`config.mk`:
```
export PLATFORM = ihp-sg13g2
export DESIGN_NAME = int_src_conditioner
export DESIGN_NICKNAME = d
export VERILOG_FILES = /design/src/rtl/int_src_conditioner.sv
export SDC_FILE = /design/constraint.sdc
export NUM_CORES = 1
export LEC_CHECK = 0
export BUFFER_PORTS_ARGS = -buffer_cell sg13g2_buf_4
export CORE_UTILIZATION = 60
export CTS_CLUSTER_DIAMETER = 120
export DETAILED_ROUTE_END_ITERATION = 10
export HOLD_SLACK_MARGIN = 0.1
export PLACE_DENSITY = 0.85
export SETUP_SLACK_MARGIN = 0.02
export SLEW_MARGIN = 30
export SYNTH_ARGS = -nofsm -noshare
export SYNTH_HDL_FRONTEND = slang
export SYNTH_SLANG_ARGS = --single-unit
```
`constraint.sdc`:
```
create_clock -name clk -period 2.3 [get_ports clk]
set_input_delay 0.345 -clock clk [delete_from_list [all_inputs] [get_ports clk]]
set_output_delay 0.345 -clock clk [all_outputs]
set_load 0.01 [all_outputs]
```
`src/rtl/int_src_conditioner.sv`:
```
// int_src_conditioner
// ---------------------------------------------------------------------------
// Turns raw, asynchronous interrupt lines from peripheral IPs into single-cycle
// event pulses for the external interrupt controller. Each source runs through
// a 2-flop synchronizer, a programmable debounce filter and an edge selector.
// A sticky, write-1-to-clear event register keeps a software-visible record.
//
// Register map (word offsets, only p_addr[3:0] decoded):
//   0x0 CFG  RW  2 bits per source: 00 off, 01 rising, 10 falling, 11 both
//   0x4 DEB  RW  debounce threshold [DEB_W-1:0]
//   0x8 STAT RO  filtered levels (writes ignored, no fault)
//   0xC EVT  W1C sticky event flags
//
// Ports:
//   clk, rst           single clock, synchronous active-high reset
//   p_addr/p_w_rb/p_acc/p_wdata/p_req   bus request side
//   p_rdata/p_resp/p_fault              bus response, one cycle after p_req
//   irq_raw            asynchronous raw interrupt lines
//   irq_evt            registered one-cycle event pulses
// ---------------------------------------------------------------------------
module int_src_conditioner #(
  parameter int unsigned EXT_INT_SRC_NUM = 8,
  parameter int unsigned SRC_NUM         = EXT_INT_SRC_NUM,
  parameter int unsigned DEB_W           = 8,
  parameter int unsigned XLEN            = 32,
  parameter int unsigned BUS_WIDTH       = 32,
  parameter int unsigned BUS_ACC_CNT     = 4
) (
  input  logic                           clk,
  input  logic                           rst,
  input  logic [XLEN-1:0]                p_addr,
  input  logic                           p_w_rb,
  input  logic [$clog2(BUS_ACC_CNT)-1:0] p_acc,
  input  logic [BUS_WIDTH-1:0]           p_wdata,
  output logic [BUS_WIDTH-1:0]           p_rdata,
  input  logic                           p_req,
  output logic                           p_resp,
  output logic                           p_fault,
  input  logic [SRC_NUM-1:0]             irq_raw,
  output logic [SRC_NUM-1:0]             irq_evt
);

  localparam int unsigned     ACC_W    = $clog2(BUS_ACC_CNT);
  localparam logic [ACC_W-1:0] ACC_WORD = ACC_W'(32'd2);

  localparam logic [1:0] REG_CFG  = 2'd0;
  localparam logic [1:0] REG_DEB  = 2'd1;
  localparam logic [1:0] REG_STAT = 2'd2;
  localparam logic [1:0] REG_EVT  = 2'd3;

  // Synchronizer, debounce and edge-history state
  logic [SRC_NUM-1:0] sync1_r;
  logic [SRC_NUM-1:0] sync2_r;
  logic [DEB_W-1:0]   cnt_r [SRC_NUM];
  logic [SRC_NUM-1:0] filt_r;
  logic [SRC_NUM-1:0] filt_d_r;

  // Software-visible registers
  logic [2*SRC_NUM-1:0] cfg_r;
  logic [DEB_W-1:0]     deb_r;
  logic [SRC_NUM-1:0]   evt_r;

  // Combinational helpers
  logic                 legal_s;
  logic                 wr_cfg_s;
  logic                 wr_deb_s;
  logic                 wr_evt_s;
  logic [SRC_NUM-1:0]   evt_clr_s;
  logic [BUS_WIDTH-1:0] rd_word_s;
  logic [SRC_NUM-1:0]   rise_s;
  logic [SRC_NUM-1:0]   fall_s;
  logic [SRC_NUM-1:0]   hit_s;

  // Upper address bits are not decoded and high write-data bits may have no
  // register behind them; fold them into one deliberately unused net.
  logic unused_s;
  assign unused_s = ^{p_addr, p_wdata};

  // Bus access legality and write-strobe decode
  always_comb begin
    legal_s  = (p_acc == ACC_WORD) && (p_addr[1:0] == 2'b00);
    wr_cfg_s = 1'b0;
    wr_deb_s = 1'b0;
    wr_evt_s = 1'b0;
    if (p_req && p_w_rb && legal_s) begin
      case (p_addr[3:2])
        REG_CFG:  wr_cfg_s = 1'b1;
        REG_DEB:  wr_deb_s = 1'b1;
        REG_STAT: wr_cfg_s = 1'b0;  // read-only: write silently dropped
        REG_EVT:  wr_evt_s = 1'b1;
        default:  wr_cfg_s = 1'b0;
      endcase
    end else begin
      wr_cfg_s = 1'b0;
      wr_deb_s = 1'b0;
      wr_evt_s = 1'b0;
    end
  end

  // W1C clear mask, only meaningful during an EVT write
  always_comb begin
    evt_clr_s = {SRC_NUM{1'b0}};
    if (wr_evt_s) begin
      evt_clr_s = p_wdata[SRC_NUM-1:0];
    end else begin
      evt_clr_s = {SRC_NUM{1'b0}};
    end
  end

  // Read-data mux; unused bits stay zero
  always_comb begin
    rd_word_s = {BUS_WIDTH{1'b0}};
    case (p_addr[3:2])
      REG_CFG:  rd_word_s[2*SRC_NUM-1:0] = cfg_r;
      REG_DEB:  rd_word_s[DEB_W-1:0]     = deb_r;
      REG_STAT: rd_word_s[SRC_NUM-1:0]   = filt_r;
      REG_EVT:  rd_word_s[SRC_NUM-1:0]   = evt_r;
      default:  rd_word_s = {BUS_WIDTH{1'b0}};
    endcase
  end

  // Edge qualification against the per-source mode bits
  always_comb begin
    rise_s = filt_r & ~filt_d_r;
    fall_s = ~filt_r & filt_d_r;
    hit_s  = {SRC_NUM{1'b0}};
    for (int i = 0; i < SRC_NUM; i++) begin
      hit_s[i] = (cfg_r[2*i] & rise_s[i]) | (cfg_r[2*i+1] & fall_s[i]);
    end
  end

  // Bus response: one-cycle strobe with data and fault flag
  always_ff @(posedge clk) begin
    if (rst) begin
      p_resp  <= 1'b0;
      p_fault <= 1'b0;
      p_rdata <= {BUS_WIDTH{1'b0}};
    end else begin
      p_resp  <= p_req;
      p_fault <= p_req & ~legal_s;
      if (p_req && legal_s && !p_w_rb) begin
        p_rdata <= rd_word_s;
      end else begin
        p_rdata <= {BUS_WIDTH{1'b0}};
      end
    end
  end

  // Configuration registers and sticky event flags (a new event beats a clear)
  always_ff @(posedge clk) begin
    if (rst) begin
      cfg_r <= {(2*SRC_NUM){1'b0}};
      deb_r <= {DEB_W{1'b0}};
      evt_r <= {SRC_NUM{1'b0}};
    end else begin
      if (wr_cfg_s) begin
        cfg_r <= p_wdata[2*SRC_NUM-1:0];
      end
      if (wr_deb_s) begin
        deb_r <= p_wdata[DEB_W-1:0];
      end
      evt_r <= hit_s | (evt_r & ~evt_clr_s);
    end
  end

  // Two-flop synchronizer for the asynchronous raw lines
  always_ff @(posedge clk) begin
    if (rst) begin
      sync1_r <= {SRC_NUM{1'b0}};
      sync2_r <= {SRC_NUM{1'b0}};
    end else begin
      sync1_r <= irq_raw;
      sync2_r <= sync1_r;
    end
  end

  // Debounce: a change must persist for DEB+1 cycles before it reaches the
  // filtered level. The >= compare lets a lowered threshold take effect at
  // once and keeps the counter from ever wrapping.
  always_ff @(posedge clk) begin
    if (rst) begin
      filt_r <= {SRC_NUM{1'b0}};
      for (int i = 0; i < SRC_NUM; i++) begin
        cnt_r[i] <= {DEB_W{1'b0}};
      end
    end else begin
      for (int i = 0; i < SRC_NUM; i++) begin
        if (sync2_r[i] == filt_r[i]) begin
          cnt_r[i] <= {DEB_W{1'b0}};
        end else if (cnt_r[i] >= deb_r) begin
          filt_r[i] <= sync2_r[i];
          cnt_r[i]  <= {DEB_W{1'b0}};
        end else begin
          cnt_r[i] <= cnt_r[i] + DEB_W'(1'b1);
        end
      end
    end
  end

  // Edge history (kept regardless of CFG) and registered event pulses
  always_ff @(posedge clk) begin
    if (rst) begin
      filt_d_r <= {SRC_NUM{1'b0}};
      irq_evt  <= {SRC_NUM{1'b0}};
    end else begin
      filt_d_r <= filt_r;
      irq_evt  <= hit_s;
    end
  end

endmodule
```
==> flow_metrics.py, run 1 <==
metrics = {
    "yosys": {
        "synth-compound-area-share_pct": 6.047,
        "flops_latches_synth": 154,
        "post_synth_instance_area_um2": 14100,
        "syn-mean-instance-area_um2": 18.13,
        "yosys-mux-area-fraction_pct": 3.191,
        "netlist_instances": 778,
        "synth_cell_types": 33,
        "synth_top_flop_cell": "sg13g2_dfrbpq_1",
        "xor_xnor_portion_of_the_synthesized_cell_area_pct": 7.410,
        "synth_comb_area_leader": "simple AND/OR/NAND/NOR gates",
        "yosys_warnings": 1,
        "synth-simple-area-share_pct": 25.34,
        "synth_seq_area_share_pct": 53.49,
    },
    "grt": {
        "grt_overflow": 0,
        "via_count_of_the_first_global_routing_pass": 5902,
        "wire_length_of_the_first_global_routing_pass_mm": 38.30,
        "grt_start_max_net_pins": 17,
        "gr-usage-all-layers_pct": 9.102,
        "number_of_antenna_violations_at_the_first_check_in_global_routing": 0,
    },
    "timing": {
        "unrepaired_setup_endpoints_after_global_routing": "false",
        "fanout_violations": 1,
        "hold_viol": 0,
        "max_slew.worst_pin.slew_ns": 0.4243,
        "clock_skew_ns": 0.02293,
        "setup_viol": 0,
        "final.period_utilization_pct": 71.44,
        "hold_ws_ns": 0.1337,
        "clock.fmax_mhz": 608.6,
        "setup_slack_ns": 0.6570,
        "drv_slew": 0,
        "setup_total_negative_slack_ns": 0,
        "slew_headroom_pct": 83.08,
        "layout_min_cycle_time_ns": 1.643,
    },
    "routing": {
        "highest-signal-layer": "Metal4",
        "vias": 5723,
        "first_iter_violations": 315,
        "ant_nets": 0,
        "detail_route.drc_violations": 0,
        "wl_metal3_mm": 9.791,
        "wl_per_cell_um": 23.37,
        "firstDrtPassIters": 4,
        "drt-total-wl_mm": 24.45,
        "routed_via_count_divided_by_cell_count": 5.471,
        "metal2_length_mm": 14.13,
        "metal4_routed_length_um": 522,
    },
    "cts": {
        "cts-root-buf": "sg13g2_buf_8",
        "clkSlewWorstSetupHoldPaths_ns": 0.03,
        "clkSinkCount": 154,
        "cts_tree": "built",
        "cts_repair_resize_count": 0,
        "h-tree-depth": 5,
        "postCtsHoldBufs": 0,
        "cts_max_path_buffers": 3,
        "clock_latency_ns": 0.38,
        "numCtsBuffers": 49,
        "post-cts-setup-buffers": 0,
    },
    "critical_path": {
        "timing.critical_path.required_ns": 2.54,
        "cp_data_arrival_time_ns": 1.89,
        "cp-endpoint": "cnt_r[1][2]$_SDFF_PN0_",
        "crit_path_launch": "deb_r[2]$_SDFFE_PP0P_",
        "worst-r2r-cell-count": 7,
        "path_max_fanout": 8,
        "r2r_setup_slack_ns": 0.66,
        "endpoint_kind": "register",
        "r2r-end": "cnt_r[1][2]$_SDFF_PN0_",
        "critical_path_class": "register to register",
        "cp-start-kind": "register",
        "worst_r2r_startpoint": "deb_r[2]$_SDFFE_PP0P_",
    },
    "power": {
        "total_power_uw": 6815,
        "comb_power_share_pct": 2.6,
        "seq_power_share_pct": 53.7,
        "power.density_cell_area_nw_per_um2": 386.1,
        "share_clk_of_total_power_pct": 43.6,
        "power.switching_uw": 1009,
        "p_leak_uw": 0.4680,
        "internal-power_uw": 5806,
        "netSwitchingFraction_pct": 14.81,
        "vdd.ir_drop.worst_mv": 8.538,
    },
    "outcome": {
        "run_status": "complete, but fails checks",
        "failed_checks": "max-fanout violations",
    },
    "placed_design": {
        "port_buffers": 59,
        "dpl.hpwl_mm": 17.24,
        "place_worst_setup_slack_ns": 0.6076,
        "place_congestion": 0.5076,
    },
    "die": {
        "die_area_um2": 35460,
        "initial_utilization_pct": 61.11,
        "core_area_um2": 23080,
        "row_count": 40,
        "die_height_um": 188.3,
        "ioPinCount": 120,
        "dieWidth_um": 188.3,
        "floorplan.tapcells": 0,
    },
    "cells_and_area": {
        "post_route_cells_drive_above_1_share_pct": 12.72,
        "synthToLayoutAreaGrowth_pct": 25.16,
        "n_antenna_cell": 0,
        "nets_final": 1120,
        "num-fill-cells": 902,
    },
    "job": {
        "maxCapViolCount": 0,
    },
    "worst_hold_path": {
        "timing.hold.worst.class": "input pin to register",
    },
}
worst min-delay path by stage:
stage | start | endpoint | cells past startpoint
2_1_floorplan | sync1_r[0]$_SDFF_PP0_ | sync2_r[0]$_SDFF_PP0_ | 1
3_3_place_gp | sync1_r[6]$_SDFF_PP0_ | sync2_r[6]$_SDFF_PP0_ | 1
3_5_place_dp | sync1_r[1]$_SDFF_PP0_ | sync2_r[1]$_SDFF_PP0_ | 1
4_1_cts | irq_raw[3] | sync1_r[3]$_SDFF_PP0_ | 2
5_1_grt | irq_raw[1] | sync1_r[1]$_SDFF_PP0_ | 2
6_report | irq_raw[6] | sync1_r[6]$_SDFF_PP0_ | 2
registers in the layout, summed over array words and instances (netlist names), 8 cells and up:
signal	flops
deb_r	8
sync2_r	8
evt_r	8
p_rdata	16
cnt_r	64
filt_d_r	8
irq_evt	8
filt_r	8
cfg_r	16
sync1_r	8
final cells by class:
type                    count  area [um2]  area share, %
inverters                   3       18.14         0.1028
flip-flops and latches    154        7544          42.74
clock inverters             6       32.66         0.1850
tie cells                 170        1234          6.989
multi-input cells         548        5922          33.55
clock buffers              49        1504          8.521
repair buffers            116        1397          7.914
logic make-up (layout without fill, tap and decap cells):
group	after synthesis	after routing
multiplexers	16	16
AND/OR/NAND/NOR	380	380
AO/OA/AOI/OAI	80	80
other	2	170
buffers and inverters	74	174
XOR/XNOR	72	72
flip-flops	154	154
per-layer routing:
layer / track usage [%] / up-vias
Metal1: - / 3089
Metal2: 24.22 / 2534
Metal3: 13.33 / 100
Metal4: 0.1253 / 0
Metal5: 0 / -
worst max-delay path, cell delays in order, from the launching register on:
cell and delay, ns:
sg13g2_dfrbpq_1 0.33, sg13g2_buf_1 0.21, sg13g2_xor2_1 0.10, sg13g2_nor3_1 0.12, sg13g2_a221oi_1 0.09, sg13g2_o21ai_1 0.38
sg13g2_buf_1 0.21, sg13g2_nor3_1 0.07
placed cells by master, fill, tap and decap left out, types with 14 or more instances in the layout:
cell type | netlist | final
sg13g2_nand3b_1 | 24 | 24
sg13g2_nor3_1 | 72 | 72
sg13g2_buf_4 | 5 | 59
sg13g2_xor2_1 | 48 | 48
sg13g2_nand3_1 | 17 | 17
sg13g2_nand2_1 | 47 | 47
sg13g2_buf_1 | 45 | 43
sg13g2_tiehi | 1 | 154
sg13g2_tielo | 1 | 16
sg13g2_and2_1 | 25 | 25
sg13g2_buf_8 | 1 | 33
sg13g2_a21oi_1 | 46 | 46
sg13g2_buf_16 | 0 | 16
sg13g2_nor2b_1 | 73 | 73
sg13g2_dlygate4sd3_1 | 0 | 14
sg13g2_dfrbpq_1 | 154 | 154
sg13g2_xnor2_1 | 24 | 24
sg13g2_nand2b_1 | 81 | 81
metrics by stage:
stage | utilization, % | cells | instance area [um2]
global placement | 68.84 | 977 | 15890
global route | 76.49 | 1046 | 17650
CTS | 75.50 | 1032 | 17420
detailed placement | 68.84 | 977 | 15890
finish | 76.49 | 1046 | 17650
floorplan | - | 946 | 15320
Yosys cell counts (all sizes together), types with 2 or more instances:
| cell type | instances | share of area, % |
|---|---|---|
| a221oi | 8 | 0.82 |
| or4 | 2 | 0.21 |
| a21o | 8 | 0.72 |
| mux4 | 8 | 2.2 |
| nand3b | 24 | 2.2 |
| inv | 3 | 0.13 |
| a21oi | 56 | 4.0 |
| nand4 | 8 | 0.62 |
| xnor2 | 24 | 2.5 |
| or2 | 8 | 0.51 |
| nand2 | 57 | 3.2 |
| nand2b | 81 | 5.2 |
| dfrbpq | 154 | 53 |
| nor2b | 73 | 4.7 |
| buf | 71 | 4.3 |
| and2 | 25 | 1.6 |
| o21ai | 8 | 0.51 |
| mux2 | 8 | 1.0 |
| nand3 | 17 | 1.1 |
| xor2 | 48 | 4.9 |
| nor3 | 74 | 4.9 |
| and4 | 8 | 0.82 |
| nor4 | 2 | 0.31 |
power groups by stage:
stage / logic [uW] / clock network (uW) / registers (uW)
2_1_floorplan: 111 / 0 / 3690
3_3_place_gp: 153 / 0 / 3690
3_5_place_dp: 155 / 0 / 3690
4_1_cts: 156 / 2990 / 3660
5_1_grt: 197 / 3140 / 3660
6_report: 180 / 2970 / 3660
No activity file was read; power rests on OpenSTA's default activity.
==> run 2: changes to the inputs <==
ABC_AREA = 1   (was not set)
CORE_UTILIZATION = 52   (was 60)
PLACE_DENSITY = 0.78   (was 0.85)
clock period = 1.5 ns   (was 2.3 ns; I/O delays follow)
==> flow_metrics.py, run 2 <==
metrics = {
    "cells_and_area": {
        "finalInstanceArea_um2": 18120,
        "n_antenna_cell": 0,
        "num-fill-cells": 1229,
        "final_cell_mix": "sg13g2_tiehi, sg13g2_dfrbpq_1, sg13g2_nand2_1",
        "largestRegisters": "cnt_r x64, cfg_r x16, p_rdata x16",
        "register_area_um2": 7552,
        "multiInputGateArea_um2": 5481,
        "nets_final": 1254,
        "max_flop_register": "cnt_r",
        "post_route_cells_drive_above_1_share_pct": 18.98,
        "largest_register_ffs": 64,
        "synthToLayoutAreaGrowth_pct": 28.46,
        "layout.cells.most_common": "sg13g2_tiehi",
    },
    "yosys": {
        "synth_seq_area_share_pct": 53.50,
        "post_synth_most_frequent_cells": "sg13g2_dfrbpq_1, sg13g2_nand2_1, sg13g2_nor2_1, sg13g2_inv_1, sg13g2_a21oi_1",
        "yosys.area.top_type": "sg13g2_dfrbpq_1",
        "netlist.area_leader.share_pct": 53.50,
        "post_synth_instance_area_um2": 14100,
        "synth_top_cells_by_area": "sg13g2_dfrbpq_1, sg13g2_nand2_1, sg13g2_xnor2_1",
        "syn-mean-instance-area_um2": 16.30,
        "flops_latches_synth": 154,
        "synth_top_flop_cell": "sg13g2_dfrbpq_1",
        "synth_cell_types": 28,
        "netlist_instances": 865,
        "yosys_warnings": 1,
        "synth.most_common_cell": "sg13g2_dfrbpq_1",
    },
    "critical_path": {
        "cp_data_arrival_time_ns": 1.56,
        "path_max_fanout": 8,
        "cp-start-kind": "register",
        "endpoint_kind": "register",
        "r2r-end": "cnt_r[0][28]$_SDFF_PN0_",
        "critical_path_class": "register to register",
        "crit_path_launch": "deb_r[0]$_SDFFE_PP0P_",
        "r2r_setup_slack_ns": 0.18,
        "worst-r2r-cell-count": 14,
        "timing.critical_path.required_ns": 1.75,
        "cp-endpoint": "cnt_r[0][28]$_SDFF_PN0_",
        "worst_r2r_startpoint": "deb_r[0]$_SDFFE_PP0P_",
    },
    "placed_design": {
        "place_congestion": 0.4783,
        "place_worst_setup_slack_ns": 0.01809,
        "port_buffers": 59,
        "dpl.hpwl_mm": 17.85,
        "cell_area_after_placement_um2": 16050,
    },
    "power": {
        "p_leak_uw": 0.6676,
        "power.density_cell_area_nw_per_um2": 579.1,
        "seq_power_share_pct": 53.6,
        "netSwitchingFraction_pct": 15.06,
        "power.switching_uw": 1579,
        "total_power_uw": 10490,
        "vdd.ir_drop.worst_mv": 8.599,
        "share_clk_of_total_power_pct": 43.6,
        "comb_power_share_pct": 2.8,
        "internal-power_uw": 8909,
    },
    "timing": {
        "clock_skew_ns": 0.005003,
        "setup_viol": 0,
        "hold_ws_ns": 0.1427,
        "unrepaired_setup_endpoints_after_global_routing": "true",
        "drv_slew": 0,
        "setup_total_negative_slack_ns": 0,
        "final.period_utilization_pct": 87.82,
        "layout_min_cycle_time_ns": 1.317,
        "setup_slack_ns": 0.1826,
        "max_slew.worst_pin.slew_ns": 0.3251,
        "slew_headroom_pct": 87.04,
        "fanout_violations": 1,
        "hold_viol": 0,
        "clock.fmax_mhz": 759.1,
    },
    "cts": {
        "h-tree-depth": 5,
        "cts_max_path_buffers": 3,
        "cts_tree": "built",
        "cts-root-buf": "sg13g2_buf_8",
        "clock_latency_ns": 0.37,
        "numCtsBuffers": 49,
        "clkSinkCount": 154,
        "clkSlewWorstSetupHoldPaths_ns": 0.03,
    },
    "die": {
        "core_area_um2": 26680,
        "die_area_um2": 39870,
        "initial_utilization_pct": 52.85,
        "dieWidth_um": 199.7,
        "floorplan.tapcells": 0,
        "row_count": 43,
        "ioPinCount": 120,
        "die_height_um": 199.7,
    },
    "grt": {
        "grt_overflow": 0,
        "grt_most_used_layer": "Metal2",
        "grt_util_metal3_pct": 12.28,
        "grt_start_max_net_pins": 17,
        "wire_length_of_the_first_global_routing_pass_mm": 39.83,
        "global_route.usage.metal2_pct": 23.53,
        "gr-usage-all-layers_pct": 8.661,
        "via_count_of_the_first_global_routing_pass": 6029,
        "grt_use_metal4_pct": 0.03339,
        "number_of_antenna_violations_at_the_first_check_in_global_routing": 0,
    },
    "routing": {
        "drt-total-wl_mm": 24.98,
        "firstDrtPassIters": 4,
        "vias": 5978,
        "first_iter_violations": 323,
        "wl_per_cell_um": 21.17,
        "ant_nets": 0,
        "detail_route.drc_violations": 0,
        "routed_via_count_divided_by_cell_count": 5.066,
    },
    "worst_hold_path": {
        "timing.hold.worst.class": "input pin to register",
    },
    "outcome": {
        "failed_checks": "max-fanout violations",
        "run_status": "complete, but fails checks",
    },
    "job": {
        "maxCapViolCount": 0,
    },
}
[run 2: cell types whose count changed after synthesis, moves of 33 or more]
cell and change:
sg13g2_nor2_1 +83, sg13g2_nand2_1 +80, sg13g2_inv_1 +76, sg13g2_nand2b_1 -72, sg13g2_nor3_1 -59, sg13g2_nor2_2 +54, sg13g2_nor2b_1 -35, sg13g2_xor2_1 -33
[run 2: cell type report]
cell class                      instances  area share, %
Sequential cell                       154          41.69
Timing Repair Buffer                  142          10.14
Clock buffer                           49          8.303
Tie cell                              170          6.811
Inverter                               83          2.624
Multi-Input combinational cell        576          30.26
Clock inverter                          6         0.1803
[run 2: timing repair]
| item | 4_1_cts | 5_1_grt |
|---|---|---|
| endpoints found under the setup margin | 21 | 33 |
| hold endpoints to repair | 37 | 1 |
| pin swaps | 0 | 0 |
| gates resized for setup | 1 | 12 |
| setup buffers | 3 | 0 |
| hold buffers | 27 | 1 |
[run 2: critical path, stage by stage, from the launching register on]
cell             delay, ns
sg13g2_dfrbpq_1       0.21
sg13g2_inv_2          0.10
sg13g2_buf_2          0.12
sg13g2_nor2_1         0.06
sg13g2_a21oi_1        0.07
sg13g2_nand2_1        0.05
sg13g2_nand2_1        0.05
sg13g2_nand2_1        0.04
sg13g2_nand2_1        0.06
sg13g2_nand2_1        0.04
sg13g2_nand2_1        0.06
sg13g2_nand2_1        0.06
sg13g2_nand3_1        0.09
sg13g2_buf_4          0.13
sg13g2_nor2b_2        0.06
[run 2: worst min path at each step]
stage	startpoint	endpoint	slack [ns]	depth (start not counted)
finish	p_w_rb	p_rdata[13]$_SDFF_PP0_	0.14	4
CTS	p_wdata[10]	cfg_r[10]$_SDFFE_PP0P_	0.11	3
global placement	sync1_r[6]$_SDFF_PP0_	sync2_r[6]$_SDFF_PP0_	0.25	1
floorplan	sync1_r[0]$_SDFF_PP0_	sync2_r[0]$_SDFF_PP0_	0.25	1
detailed placement	sync1_r[5]$_SDFF_PP0_	sync2_r[5]$_SDFF_PP0_	0.25	1
global route	p_w_rb	p_rdata[11]$_SDFF_PP0_	0.12	4
[run 2: through the flow]
step / util (%) / instances
finish: 67.89 / 1180
global route: 67.89 / 1180
CTS: 67.72 / 1179
detailed placement: 60.14 / 1094
global placement: 60.14 / 1094
floorplan: - / 1033
[run 2: logic make-up after synthesis]
| group | Yosys count | share of synthesized area, % |
|---|---|---|
| buffers and inverters | 133 | 7.528 |
| other | 2 | 0.1029 |
| and+or+nand+nor | 388 | 23.70 |
| xor gates and xnor gates | 69 | 7.103 |
| AOI/OAI and AO/OA | 119 | 8.060 |
| DFF | 154 | 53.50 |
[run 2: power by group through the flow]
stage | Combinational (uW) | Sequential, uW | Clock (uW)
2_1_floorplan | 149 | 5660 | 0
3_3_place_gp | 224 | 5670 | 0
3_5_place_dp | 227 | 5670 | 0
4_1_cts | 273 | 5630 | 4610
5_1_grt | 324 | 5630 | 4820
6_report | 292 | 5630 | 4570
[run 2: per-layer routing]
layer | share of wire [%] | routed length (um)
Metal5 | 0 | 0
Metal4 | 3.2 | 789
Metal3 | 38 | 9605
Metal2 | 58 | 14590
==> run 3: changes to the inputs <==
CTS_BUF_LIST = sg13g2_buf_16   (was not set)
SKIP_CTS_REPAIR_TIMING = 1   (was not set)
==> flow_metrics.py, run 3 (synthesis gave the netlist of run 2 again) <==
metrics = {
    "critical_path": {
        "cp_data_arrival_time_ns": 1.48,
        "path_max_fanout": 8,
        "timing.critical_path.required_ns": 1.66,
        "crit_slowest_cell": "sg13g2_dfrbpq_2",
        "worst-r2r-cell-count": 15,
        "cp-endpoint": "cnt_r[1][27]$_SDFF_PP0_",
        "crit_chain": "inv_4 -> buf_8 -> buf_8 -> nand2_1 -> nand2_1 -> nand3_1 -> nand2_1 -> nand2_2 -> nand2_2 -> nand2_1 -> nand2_2 -> nand2_2 -> nand3_1 -> buf_8 -> nor2_2",
        "r2r-end": "cnt_r[1][27]$_SDFF_PP0_",
        "cp.buffers_inverters": 4,
        "critical_path_class": "register to register",
        "r2r_setup_slack_ns": 0.18,
        "worst_r2r_startpoint": "deb_r[1]$_SDFFE_PP0P_",
        "cp-start-kind": "register",
        "worst-path-stages": 15,
        "cpPeakStageDelay_ns": 0.20,
        "crit_path_launch": "deb_r[1]$_SDFFE_PP0P_",
        "path_delay_family": "simple AND/OR/NAND/NOR gates",
        "endpoint_kind": "register",
    },
    "power": {
        "netSwitchingFraction_pct": 14.89,
        "p_leak_uw": 0.6583,
        "comb_power_share_pct": 2.1,
        "share_clk_of_total_power_pct": 52.0,
        "internal-power_uw": 10460,
        "seq_power_share_pct": 45.9,
        "vdd.ir_drop.worst_mv": 17.55,
        "power.density_cell_area_nw_per_um2": 661.1,
        "power.switching_uw": 1830,
    },
    "cells_and_area": {
        "layout.cells.most_common": "sg13g2_tiehi",
        "final_cell_mix": "sg13g2_tiehi, sg13g2_dfrbpq_1, sg13g2_nand2_1",
        "post_route_cells_drive_above_1_share_pct": 19.54,
        "max_flop_register": "cnt_r",
        "n_antenna_cell": 0,
        "final_core_util_pct": 69.66,
        "largestRegisters": "cnt_r x64, cfg_r x16, p_rdata x16",
        "synthToLayoutAreaGrowth_pct": 31.81,
        "nets_final": 1236,
        "largest_register_ffs": 64,
    },
    "timing": {
        "hold_viol": 0,
        "clock_skew_ns": 0.007823,
        "unrepaired_setup_endpoints_after_global_routing": "false",
        "clock.fmax_mhz": 759.7,
        "setup_slack_ns": 0.1836,
        "drv_slew": 0,
        "hold_ws_ns": 0.1481,
        "layout_min_cycle_time_ns": 1.316,
        "final.period_utilization_pct": 87.76,
        "fanout_violations": 1,
        "setup_total_negative_slack_ns": 0,
        "max_slew.worst_pin.slew_ns": 0.2894,
        "setup_viol": 0,
        "slew_headroom_pct": 88.46,
    },
    "worst_hold_path": {
        "timing.hold.worst.class": "input pin to register",
    },
    "die": {
        "floorplan.tapcells": 0,
        "ioPinCount": 120,
        "core_area_um2": 26680,
        "die_area_um2": 39870,
        "row_count": 43,
        "dieWidth_um": 199.7,
        "initial_utilization_pct": 52.85,
        "die_height_um": 199.7,
    },
    "cts": {
        "cts_tree": "built",
        "numCtsBuffers": 49,
        "cts_max_path_buffers": 3,
        "clock_latency_ns": 0.29,
        "h-tree-depth": 5,
        "cts-root-buf": "sg13g2_buf_16",
        "clkSlewWorstSetupHoldPaths_ns": 0.02,
        "clkSinkCount": 154,
    },
    "outcome": {
        "failed_checks": "max-fanout violations",
        "run_status": "complete, but fails checks",
    },
    "grt": {
        "wire_length_of_the_first_global_routing_pass_mm": 38.64,
        "grt_overflow": 0,
        "gr-usage-all-layers_pct": 8.366,
        "grt_start_max_net_pins": 17,
        "number_of_antenna_violations_at_the_first_check_in_global_routing": 0,
        "via_count_of_the_first_global_routing_pass": 5918,
    },
    "routing": {
        "metal2_length_mm": 14.12,
        "detail_route.drc_violations": 0,
        "metal4_routed_length_um": 815,
        "firstDrtPassIters": 4,
        "wl_per_cell_um": 20.94,
        "highest-signal-layer": "Metal4",
        "routed_via_count_divided_by_cell_count": 4.999,
        "first_iter_violations": 294,
        "wl_metal3_mm": 9.399,
        "ant_nets": 0,
        "drt-total-wl_mm": 24.34,
        "vias": 5809,
    },
    "placed_design": {
        "dpl.hpwl_mm": 17.85,
        "port_buffers": 59,
        "place_congestion": 0.4783,
        "place_worst_setup_slack_ns": 0.01809,
    },
    "job": {
        "maxCapViolCount": 0,
    },
}
-- run 3: worst min-delay path by stage --
stage,start,endpoint,slack [ns],depth (start not counted)
after CTS,irq_raw[0],sync1_r[0]$_SDFF_PP0_,0.07,2
after global routing,p_wdata[3],cfg_r[3]$_SDFFE_PP0P_,0.12,3
after global placement,sync1_r[6]$_SDFF_PP0_,sync2_r[6]$_SDFF_PP0_,0.25,1
after detailed placement,sync1_r[5]$_SDFF_PP0_,sync2_r[5]$_SDFF_PP0_,0.25,1
final,p_wdata[9],cfg_r[9]$_SDFFE_PP0P_,0.15,3
after floorplan,sync1_r[0]$_SDFF_PP0_,sync2_r[0]$_SDFF_PP0_,0.25,1
-- run 3: cell type report --
type / count / area, um2
clock buffers: 49 / 2223
repair buffers: 124 / 1575
flip-flops and latches: 154 / 7552
inverters: 83 / 475.4
fillers: 1177 / 8096
clock inverters: 6 / 32.66
multi-input cells: 576 / 5496
tie cells: 170 / 1234
-- run 3: power by group through the flow --
stage | logic [uW] | clock network [uW] | registers, uW
finish | 261 | 6390 | 5630
floorplan | 149 | 0 | 5660
CTS | 230 | 6440 | 5630
global placement | 224 | 0 | 5670
detailed placement | 227 | 0 | 5670
global route | 293 | 6640 | 5640
-- run 3: tightest hold or removal path: cells and delay by family --
family / cells / cell delay [ns]
buf+inv: 1 / 0.06
compound gates: 2 / 0.11
-- run 3: per-stage QoR --
| step | power, uW | area [um2] | std cells |
|---|---|---|---|
| after floorplan | 5813 | 15320 | 1033 |
| after CTS | 12300 | 18300 | 1149 |
| after global routing | 12570 | 18590 | 1162 |
| after detailed placement | 5899 | 16050 | 1094 |
| final | 12290 | 18590 | 1162 |
| after global placement | 5895 | 16050 | 1094 |
-- run 3: layer usage --
metal | vias up | global-route usage [%]
Metal3 | 124 | 12.23
Metal1 | 3264 | -
Metal4 | 0 | 0.05565
Metal2 | 2421 | 22.24
Metal5 | - | 0
